--- src/rtl/controle_horner_pkg.sv ---
// Shared types and encodings for the Horner-rule polynomial controller.
package controle_horner_pkg;

    // FSM states; encoding 3'd7 is unused and recovers to ST_IDLE.
    typedef enum logic [2:0] {
        ST_IDLE  = 3'd0,
        ST_LOADX = 3'd1,
        ST_MUL   = 3'd2,
        ST_ADD   = 3'd3,
        ST_STORE = 3'd4,
        ST_DONE  = 3'd5,
        ST_ERR   = 3'd6
    } state_t;

    // Accumulator input mux selects.
    localparam logic [1:0] H_SEL_ZERO = 2'b00;
    localparam logic [1:0] H_SEL_COEF = 2'b01;
    localparam logic [1:0] H_SEL_ALU  = 2'b10;

    // ALU operation select.
    localparam logic ALU_ADD = 1'b0;
    localparam logic ALU_MUL = 1'b1;

endpackage

--- src/rtl/controle_horner_if.sv ---
// Host/datapath-facing signal bundle of the Horner controller.
// master: the controller; slave: the host plus the datapath (BO).
interface controle_horner_if #(
    parameter int CW = 2
);
    logic          inicio;
    logic          cancela;
    logic          ovf;
    logic          lx;
    logic          lh;
    logic          ls;
    logic [1:0]    h_sel;
    logic [CW-1:0] coef_sel;
    logic          alu_op;
    logic          pronto;
    logic          ocupado;
    logic          erro;

    modport master (
        input  inicio, cancela, ovf,
        output lx, lh, ls, h_sel, coef_sel, alu_op, pronto, ocupado, erro
    );

    modport slave (
        output inicio, cancela, ovf,
        input  lx, lh, ls, h_sel, coef_sel, alu_op, pronto, ocupado, erro
    );
endinterface

--- src/rtl/controle_horner_contador_coef.sv ---
// Loadable down-counter holding the index of the next coefficient to add.
// Saturates at zero so the index can never wrap.
module contador_coef #(
    parameter int CW = 2
) (
    input  logic          ck,
    input  logic          rst,
    input  logic          load_i,
    input  logic [CW-1:0] load_val_i,
    input  logic          dec_i,
    output logic [CW-1:0] cnt_o,
    output logic          zero_o
);

    logic [CW-1:0] cnt_q;
    logic [CW-1:0] cnt_d;

    // Next count: load wins over decrement; decrement stops at zero.
    always_comb begin
        cnt_d = cnt_q;
        if (load_i) begin
            cnt_d = load_val_i;
        end else if (dec_i && (cnt_q != {CW{1'b0}})) begin
            cnt_d = cnt_q - {{(CW-1){1'b0}}, 1'b1};
        end else begin
            cnt_d = cnt_q;
        end
    end

    // Count register, cleared by asynchronous reset.
    always_ff @(posedge ck or negedge rst) begin
        if (!rst) begin
            cnt_q <= {CW{1'b0}};
        end else begin
            cnt_q <= cnt_d;
        end
    end

    assign cnt_o  = cnt_q;
    assign zero_o = (cnt_q == {CW{1'b0}});

endmodule

--- src/rtl/controle_horner.sv ---
// Control unit sequencing the polynomial datapath through Horner's rule:
// LOADX, then DEGREE pairs of MUL/ADD, then STORE and DONE. Moore outputs only.
module controle_horner #(
    parameter int DEGREE = 3
) (
    input  logic              ck,
    input  logic              rst,
    controle_horner_if.master bus
);
    import controle_horner_pkg::*;

    localparam int CW = $clog2(DEGREE + 1);

    state_t        state_q;
    state_t        state_d;
    logic          erro_q;
    logic          erro_d;
    logic [CW-1:0] idx_s;
    logic          idx_zero_s;

    logic          lx_s;
    logic          lh_s;
    logic          ls_s;
    logic [1:0]    h_sel_s;
    logic [CW-1:0] coef_sel_s;
    logic          alu_op_s;
    logic          pronto_s;
    logic          ocupado_s;

    contador_coef #(.CW(CW)) u_idx (
        .ck         (ck),
        .rst        (rst),
        .load_i     (state_q == ST_LOADX),
        .load_val_i (CW'(DEGREE - 1)),
        .dec_i      (state_q == ST_ADD),
        .cnt_o      (idx_s),
        .zero_o     (idx_zero_s)
    );

    // Next state: normal sequencing, then overflow, then abort (highest priority).
    always_comb begin
        state_d = state_q;
        case (state_q)
            ST_IDLE:  state_d = bus.inicio ? ST_LOADX : ST_IDLE;
            ST_LOADX: state_d = ST_MUL;
            ST_MUL:   state_d = ST_ADD;
            ST_ADD:   state_d = idx_zero_s ? ST_STORE : ST_MUL;
            ST_STORE: state_d = ST_DONE;
            ST_DONE:  state_d = bus.inicio ? ST_LOADX : ST_IDLE;
            ST_ERR:   state_d = bus.inicio ? ST_LOADX : ST_ERR;
            default:  state_d = ST_IDLE;
        endcase
        if (((state_q == ST_MUL) || (state_q == ST_ADD)) && bus.ovf) begin
            state_d = ST_ERR;
        end else begin
            state_d = state_d;
        end
        if ((state_q != ST_IDLE) && bus.cancela) begin
            state_d = ST_IDLE;
        end else begin
            state_d = state_d;
        end
    end

    // Sticky error flag: set on entry to ERR, cleared when a new run starts or ERR is aborted.
    always_comb begin
        erro_d = erro_q;
        if (state_d == ST_ERR) begin
            erro_d = 1'b1;
        end else if (state_d == ST_LOADX) begin
            erro_d = 1'b0;
        end else if ((state_q == ST_ERR) && (state_d == ST_IDLE)) begin
            erro_d = 1'b0;
        end else begin
            erro_d = erro_q;
        end
    end

    // State and error registers with asynchronous reset.
    always_ff @(posedge ck or negedge rst) begin
        if (!rst) begin
            state_q <= ST_IDLE;
            erro_q  <= 1'b0;
        end else begin
            state_q <= state_d;
            erro_q  <= erro_d;
        end
    end

    // Moore output decode from the state register and coefficient index.
    always_comb begin
        lx_s       = 1'b0;
        lh_s       = 1'b0;
        ls_s       = 1'b0;
        h_sel_s    = H_SEL_ZERO;
        coef_sel_s = {CW{1'b0}};
        alu_op_s   = ALU_ADD;
        pronto_s   = 1'b0;
        ocupado_s  = 1'b0;
        case (state_q)
            ST_LOADX: begin
                lx_s       = 1'b1;
                lh_s       = 1'b1;
                h_sel_s    = H_SEL_COEF;
                coef_sel_s = CW'(DEGREE);
                ocupado_s  = 1'b1;
            end
            ST_MUL: begin
                lh_s      = 1'b1;
                h_sel_s   = H_SEL_ALU;
                alu_op_s  = ALU_MUL;
                ocupado_s = 1'b1;
            end
            ST_ADD: begin
                lh_s       = 1'b1;
                h_sel_s    = H_SEL_ALU;
                alu_op_s   = ALU_ADD;
                coef_sel_s = idx_s;
                ocupado_s  = 1'b1;
            end
            ST_STORE: begin
                ls_s      = 1'b1;
                ocupado_s = 1'b1;
            end
            ST_DONE: begin
                pronto_s = 1'b1;
            end
            default: begin
                lx_s = 1'b0;
            end
        endcase
    end

    assign bus.lx       = lx_s;
    assign bus.lh       = lh_s;
    assign bus.ls       = ls_s;
    assign bus.h_sel    = h_sel_s;
    assign bus.coef_sel = coef_sel_s;
    assign bus.alu_op   = alu_op_s;
    assign bus.pronto   = pronto_s;
    assign bus.ocupado  = ocupado_s;
    assign bus.erro     = erro_q;

endmodule

--- src/flat_wrapper.sv ---
// flat-port wrapper written by rule: the top's interface ports become plain ports
module controle_horner_flat import controle_horner_pkg::*;
#(
    parameter int DEGREE = 3
)
  (ck, rst, bus_inicio, bus_cancela, bus_ovf, bus_lx, bus_lh, bus_ls, bus_h_sel, bus_coef_sel, bus_alu_op, bus_pronto, bus_ocupado, bus_erro);
  controle_horner_if #(.CW(2)) bus_i ();
  input  logic ck;
  input  logic rst;
  input wire logic [$bits(bus_i.inicio)-1:0] bus_inicio;
  input wire logic [$bits(bus_i.cancela)-1:0] bus_cancela;
  input wire logic [$bits(bus_i.ovf)-1:0] bus_ovf;
  output wire logic [$bits(bus_i.lx)-1:0] bus_lx;
  output wire logic [$bits(bus_i.lh)-1:0] bus_lh;
  output wire logic [$bits(bus_i.ls)-1:0] bus_ls;
  output wire logic [$bits(bus_i.h_sel)-1:0] bus_h_sel;
  output wire logic [$bits(bus_i.coef_sel)-1:0] bus_coef_sel;
  output wire logic [$bits(bus_i.alu_op)-1:0] bus_alu_op;
  output wire logic [$bits(bus_i.pronto)-1:0] bus_pronto;
  output wire logic [$bits(bus_i.ocupado)-1:0] bus_ocupado;
  output wire logic [$bits(bus_i.erro)-1:0] bus_erro;
  assign bus_i.inicio = bus_inicio;
  assign bus_i.cancela = bus_cancela;
  assign bus_i.ovf = bus_ovf;
  assign bus_lx = bus_i.lx;
  assign bus_lh = bus_i.lh;
  assign bus_ls = bus_i.ls;
  assign bus_h_sel = bus_i.h_sel;
  assign bus_coef_sel = bus_i.coef_sel;
  assign bus_alu_op = bus_i.alu_op;
  assign bus_pronto = bus_i.pronto;
  assign bus_ocupado = bus_i.ocupado;
  assign bus_erro = bus_i.erro;
  controle_horner #(.DEGREE(DEGREE)) u_core (.ck(ck), .rst(rst), .bus(bus_i));
endmodule
--- config.mk ---
export PLATFORM = ihp-sg13g2
export DESIGN_NAME = controle_horner_flat
export DESIGN_NICKNAME = d
export VERILOG_FILES = /design/src/rtl/controle_horner_pkg.sv /design/src/rtl/controle_horner_if.sv /design/src/rtl/controle_horner_contador_coef.sv /design/src/rtl/controle_horner.sv /design/src/flat_wrapper.sv
export SDC_FILE = /design/constraint.sdc
export NUM_CORES = 1
export LEC_CHECK = 0
export ABC_AREA = 1
export BUFFER_PORTS_ARGS = -buffer_cell sg13g2_buf_2
export CAP_MARGIN = 20
export CORE_AREA = 20 20 83 86
export CTS_CLUSTER_SIZE = 8
export DETAILED_ROUTE_END_ITERATION = 6
export DIE_AREA = 0 0 103 106
export GPL_ROUTABILITY_DRIVEN = 0
export GPL_TIMING_DRIVEN = 1
export PLACE_DENSITY = 0.5
export REMOVE_ABC_BUFFERS = 1
export SLEW_MARGIN = 15
export SYNTH_ARGS = -nofsm -noshare
export SYNTH_HDL_FRONTEND = slang
export SYNTH_SLANG_ARGS = --single-unit
--- constraint.sdc ---
create_clock -name ck -period 1.4 [get_ports ck]
set_input_delay 0.42 -clock ck [delete_from_list [all_inputs] [get_ports ck]]
set_output_delay 0.42 -clock ck [all_outputs]
set_load 0.01 [all_outputs]
==> flow_summary.ini, run 1 <==
[clock_network]
hold_buffers = 0
cts_tree = built
cts_setup_buffers = 0
clk_pin_slew_ns = 0.04
root_buffer = buf_2
insertion_delay_ns = 0.14
cts_max_level = 1
cts_resized = 0
clock_sinks = 6
clock_path_buffers = 2
cts_buffers = 3

[layout]
layout_common_cells = 18 x buf_2, 9 x nand2_2, 8 x inv_1, 7 x nor2_1, 6 x dfrbpq_1
final_util = 0.2534
mostFrequentLayoutCell = buf_2
nNetsFinal = 84
area_delta_synth_final_pct = 9.110
n_antenna_cell = 0
drive_above_1_share = 0.5065

[setup_path]
startpoint_type = flop
r2r-end = u_core.bus.erro
cp_slowest_cell = dfrbpq_1
critical_path_buf_inv_count = 2
reg2reg_setup_slack_ns = 0.40
crit_family = flip-flops
path_cells = inv_8 > nor3_2 > or2_2 > buf_2
crit_arrival_ns = 0.80
crit_type = reg2out
critPathRequiredTime_ns = 0.98
r2r_cells = 11
r2r_start = u_core.state_q[1]
path_max_fanout = 5
max_stage_delay_ns = 0.28
worstSetupEndpointType = primary output

[floorplan]
num_rows = 16
design.core.area_sq_mm = 0.003774
start_util = 0.2322
tap_cells = 0
io_pins = 16
die_area_sq_mm = 0.01092
die_w_um = 103
dieHeight_um = 106

[power_and_ir_drop]
leakagePower_nw = 179.4
max-vdd-ir-drop_uv = 7906
power.density_mw_per_mm2 = 1001
power_uw = 957.5

[placement]
dp_slack_ns = 0.3336
io_buffers = 15
hpwlAfterDp_um = 1332

[timing]
skew_ns = 0.0006086
slew_headroom = 0.9314
drv_fanout = 0
setup_ws_ns = 0.1788
report.final.slew_viol_count = 0
finalHoldViolCount = 0
post-route-period-util = 0.8723
min_period_ns = 1.221
fin_setup_tns_ns = 0
fmaxAchievable_mhz = 818.8
rsz0062_at_grt = false
worstMarginPinSlew_ns = 0.1719
finalSetupViolations = 0

[route]
metal3_length_um = 742
wl_um = 1587
wl_metal4_um = 0
drc = 0
routed.top_layer = Metal3
drtIter0Drc = 49
ant_nets = 0
drt-vias-per-instance = 5.091
wire_per_inst_um = 20.61
vias = 392
first_pass_iters = 3
wl_metal2_um = 845

[job]
maxCapViolations = 0

[synthesis]
yosys.area.top_type = dfrbpq_1
synthCells = 60
ys_top_cells_by_area = dfrbpq_1 34%, nand2_2 11%, buf_16 10%, nor2_1 5.8%, a21oi_2 5.0%
syn_area_per_cell_sq_um = 14.61
ys_ff_latch = 6
ys_warn_count = 1
netlist_area_sq_um = 876.4
synth_top_cell_area_share = 0.3354
synth_cell_types = 21
ys_seq_area_frac = 0.3354

[grt]
antenna_found_initial = 0
grt_max_degree = 8
grt_pass1_wl_um = 2642
grt_pass1_vias = 449
overflow = 0
grt_use_total = 0.02322

[worst_hold_path]
min_from = u_core.bus.erro
whs_path_depth = 2
hold_end = u_core.bus.erro
hold_path_class = reg2reg

[outcome]
status = finished clean
worst max path at each step:
stage | startpoint | endpoint | slack [ns] | cells after the start
floorplan | u_core.state_q[1] | bus_ocupado | 0.40 | 3
global placement | u_core.state_q[2] | bus_ocupado | 0.33 | 4
detailed placement | u_core.state_q[1] | bus_pronto | 0.33 | 5
CTS | u_core.state_q[1] | bus_pronto | 0.16 | 5
global route | u_core.state_q[1] | bus_pronto | 0.08 | 5
finish | u_core.state_q[2] | bus_ocupado | 0.18 | 4
state kept, by name (all words and copies together) (netlist names):
register            cells
u_core.state_q          3
u_core.u_idx.cnt_o      2
u_core.bus.erro         1
Yosys cell counts:
| cell type | n |
|---|---|
| a21o_1 | 1 |
| a21oi_1 | 2 |
| a21oi_2 | 3 |
| buf_1 | 1 |
| buf_16 | 2 |
| dfrbpq_1 | 6 |
| inv_1 | 8 |
| inv_8 | 1 |
| nand2_1 | 5 |
| nand2_2 | 9 |
| nand2b_1 | 1 |
| nand2b_2 | 1 |
| nand3_1 | 2 |
| nor2_1 | 7 |
| nor2_2 | 4 |
| nor2b_2 | 1 |
| nor3_1 | 1 |
| nor3_2 | 1 |
| nor4_1 | 1 |
| o21ai_1 | 2 |
| or2_2 | 1 |
area by class of cell:
cell class,instances,area (sq um)
multi-input cells,42,422.8
fillers,270,2818
clock buffers,3,27.22
flip-flops and latches,6,293.9
inverters,9,61.69
repair buffers,17,150.6
stage by stage:
stage | cell area (sq um) | std cells | hold WS, ns
floorplan | 778.4 | 57 | 0.2773
global placement | 929.0 | 74 | 0.2922
detailed placement | 929.0 | 74 | 0.2976
CTS | 956.2 | 77 | 0.3088
global route | 956.2 | 77 | 0.3324
finish | 956.2 | 77 | 0.3074
logic make-up after synthesis:
kind of cell,synth area share
AO/OA/AOI/OAI,0.1056
flip-flops,0.3354
AND/OR/NAND/NOR,0.3768
buffers and inverters,0.1822
power breakdown:
| part | switching (mW) | internal (mW) |
|---|---|---|
| Combinational | 0.275 | 0.208 |
| Clock | 0.0399 | 0.0421 |
| Sequential | 0.0580 | 0.334 |
worst register-to-register path, stage delays in order (launching register included):
cell and delay (ns):
dfrbpq_1 0.27, buf_1 0.15, inv_1 0.06, nand2_1 0.05
nand2_1 0.07, nand2_1 0.05, nand2_2 0.05, nand2_2 0.04
nand2_2 0.04, nand2_2 0.03, nand2_2 0.04, nand2_2 0.03
routing by layer:
layer   vias up  global-route usage
Metal1      222                   -
Metal3        0             0.04049
Metal2      170             0.05425
Metal5        -                   0
Metal4        0                   0
Power figures use the tool's default switching activity.
==> inputs of run 2 (changes only) <==
--- a/config.mk
+++ b/config.mk
@@ -5,16 +5,14 @@
 export SDC_FILE = /design/constraint.sdc
 export NUM_CORES = 1
 export LEC_CHECK = 0
-export ABC_AREA = 1
 export BUFFER_PORTS_ARGS = -buffer_cell sg13g2_buf_2
 export CAP_MARGIN = 20
-export CORE_AREA = 20 20 83 86
+export CORE_AREA = 17 17 80 83
 export CTS_CLUSTER_SIZE = 8
 export DETAILED_ROUTE_END_ITERATION = 6
-export DIE_AREA = 0 0 103 106
-export GPL_ROUTABILITY_DRIVEN = 0
+export DIE_AREA = 0 0 97 100
 export GPL_TIMING_DRIVEN = 1
-export PLACE_DENSITY = 0.5
+export PLACE_DENSITY = 0.48
 export REMOVE_ABC_BUFFERS = 1
 export SLEW_MARGIN = 15
 export SYNTH_ARGS = -nofsm -noshare
==> run 2 against run 1 <==
Effect of this change:
- routed wire length increased by 5.3%
- sequential share of layout area rose by 1.1 points
- total power fell by 6.7%
- critical endpoint is now bus_lx
- synthesized cell count is 1.7% lower
- fmax is 5.0% lower
- clock skew is 0.0017 ns higher
- sequential cell count is the same
- first-iteration DRC count rose by 27%
- combinational power decreased by 8.9%
==> flow_summary.ini, run 2 <==
[setup_path]
crit_type = reg2out
cp_slowest_cell = dfrbpq_1
path_cells = buf_1 > nand2_1 > nor2_1 > buf_2
path_max_fanout = 8
crit_arrival_ns = 0.87
worstSetupEndpointType = primary output
critPathRequiredTime_ns = 0.98
startpoint_type = flop
max_stage_delay_ns = 0.26
critical_path_buf_inv_count = 2
crit_family = flip-flops

[grt]
grt_max_degree = 9
grt_pass1_vias = 467
antenna_found_initial = 0
grt_pass1_wl_um = 2901
grt_use_total = 0.02842
overflow = 0

[timing]
drv_fanout = 0
slew_headroom = 0.9291
finalHoldViolCount = 0
fmaxAchievable_mhz = 777.7
post-route-period-util = 0.9185
skew_ns = 0.002328
rsz0062_at_grt = false
finalSetupViolations = 0
fin_setup_tns_ns = 0
worstMarginPinSlew_ns = 0.1777
min_period_ns = 1.286
report.final.slew_viol_count = 0

[clock_network]
cts_tree = built
insertion_delay_ns = 0.15
clk_pin_slew_ns = 0.04
clock_path_buffers = 2
cts_buffers = 3
cts_resized = 0
cts_max_level = 1
cts_setup_buffers = 0
hold_buffers = 0
root_buffer = buf_2
clock_sinks = 6

[route]
wl_um = 1671
wl_metal4_um = 2
drtIter0Drc = 62
wire_per_inst_um = 21.70
drt-vias-per-instance = 5.506
drc = 0
ant_nets = 0
first_pass_iters = 2
wl_metal2_um = 873
vias = 424
metal3_length_um = 796

[layout]
drive_above_1_share = 0.2468
mostFrequentLayoutCell = buf_2
layout_common_cells = 18 x buf_2, 8 x o21ai_1, 7 x nor2_1, 6 x dfrbpq_1
nNetsFinal = 84
top_register = u_core.state_q
area_delta_synth_final_pct = 13.62
fin_cells = 77
nFillCells = 277
largest_reg_flops = 3
n_antenna_cell = 0
final_util = 0.2447

[worst_hold_path]
hold_path_class = reg2reg

[floorplan]
dieHeight_um = 100
die_area_sq_mm = 0.009700
die_w_um = 97
tap_cells = 0
num_rows = 16
design.core.area_sq_mm = 0.003774
io_pins = 16
start_util = 0.2154

[power_and_ir_drop]
power.density_mw_per_mm2 = 967.7
max-vdd-ir-drop_uv = 1965
leakagePower_nw = 179.6

[synthesis]
ys_seq_area_frac = 0.3616
synth_top_cell_area_share = 0.3616
synthMostInstantiatedCell = o21ai_1
ys.flop_type = dfrbpq_1
ys_ff_latch = 6
ys_warn_count = 1
ys_top_cells_by_area = dfrbpq_1 36%, o21ai_1 8.9%, nor2_1 6.3%, a21oi_1 5.6%, buf_16 5.6%
synth_cell_types = 19
synth_common_cells = 8 x o21ai_1, 7 x nor2_1, 6 x dfrbpq_1
netlist_area_sq_um = 812.9
syn_area_per_cell_sq_um = 13.78
synthCells = 59
yosys.area.top_type = dfrbpq_1

[outcome]
status = finished clean

[placement]
gp_congestion = 0.4721
io_buffers = 15
dp.cells = 74
hpwlAfterDp_um = 1389

[job]
maxCapViolations = 0
[run 2: cell count changes after synthesis, sizes merged, moves of 2 or more]
cell    previous run  this run
nand3              2         5
nand2             14         1
and2               0         3
inv                9         5
nor2b              1         3
a22oi              0         2
nand2b             2         5
o21ai              2         8
nor2              11         7
[run 2: worst reg2reg max path, delay by kind of cell, from the launching register on]
kind	cells	stage delay [ns]
AO/OA/AOI/OAI	1	0.18
buffers and inverters	1	0.13
flip-flops	1	0.23
AND/OR/NAND/NOR	4	0.38
[run 2: power breakdown]
group          switching [mW]  internal (mW)
clock                  0.0399         0.0421
combinational           0.233          0.207
sequential             0.0484          0.324
[run 2: layout make-up]
class	instances	area [sq um]	area share
multi-input combinational	44	410.1	0.4440
sequential	6	293.9	0.3183
clock buffer	3	27.22	0.02947
inverter	5	27.22	0.02947
timing repair buffer	19	165.1	0.1788
[run 2: routing by layer]
layer / share of wire / global-route usage / vias up
Metal5: 0 / 0 / -
Metal4: 0.0012 / 0 / 0
Metal3: 0.48 / 0.04558 / 2
Metal2: 0.52 / 0.07192 / 182
Metal1: - / - / 240
[run 2: cells by family (layout without fill, tap and decap cells)]
family,Yosys count,in the layout,synth area share
simple gates,26,26,0.2768
xor+xnor,1,1,0.01786
flops,6,6,0.3616
mux,1,1,0.02232
buf+inv,9,27,0.1339
compound gates,16,16,0.1874
[run 2: path summary, 6_finish.rpt]
kind,startpoint,endpoint,slack [ns],cells after the start
max in group asynchronous,rst,u_core.state_q[2],0.88,1
setup reg to reg,u_core.state_q[2],u_core.bus.erro,0.36,6
hold reg to reg,u_core.u_idx.cnt_o[1],u_core.u_idx.cnt_o[1],0.32,2
setup / recovery,u_core.state_q[0],bus_lx,0.11,4
hold / removal,u_core.u_idx.cnt_o[1],u_core.u_idx.cnt_o[1],0.32,2
min in group asynchronous,rst,u_core.u_idx.cnt_o[0],0.50,1
[run 2: through the flow]
| step | cell area (sq um) | hold WS, ns | setup WS, ns | power (mW) |
|---|---|---|---|---|
| 3_5_place_dp | 896.3 | 0.3072 | 0.2872 | 0.8203 |
| 6_report | 923.5 | 0.3171 | 0.1141 | 0.8937 |
| 4_1_cts | 923.5 | 0.3179 | 0.1108 | 0.9042 |
| 5_1_grt | 923.5 | 0.3607 | 0.02413 | 0.9762 |
| 3_3_place_gp | 896.3 | 0.3086 | 0.3022 | 0.8228 |
| 2_1_floorplan | 731.2 | 0.2852 | 0.3928 | 0.6309 |
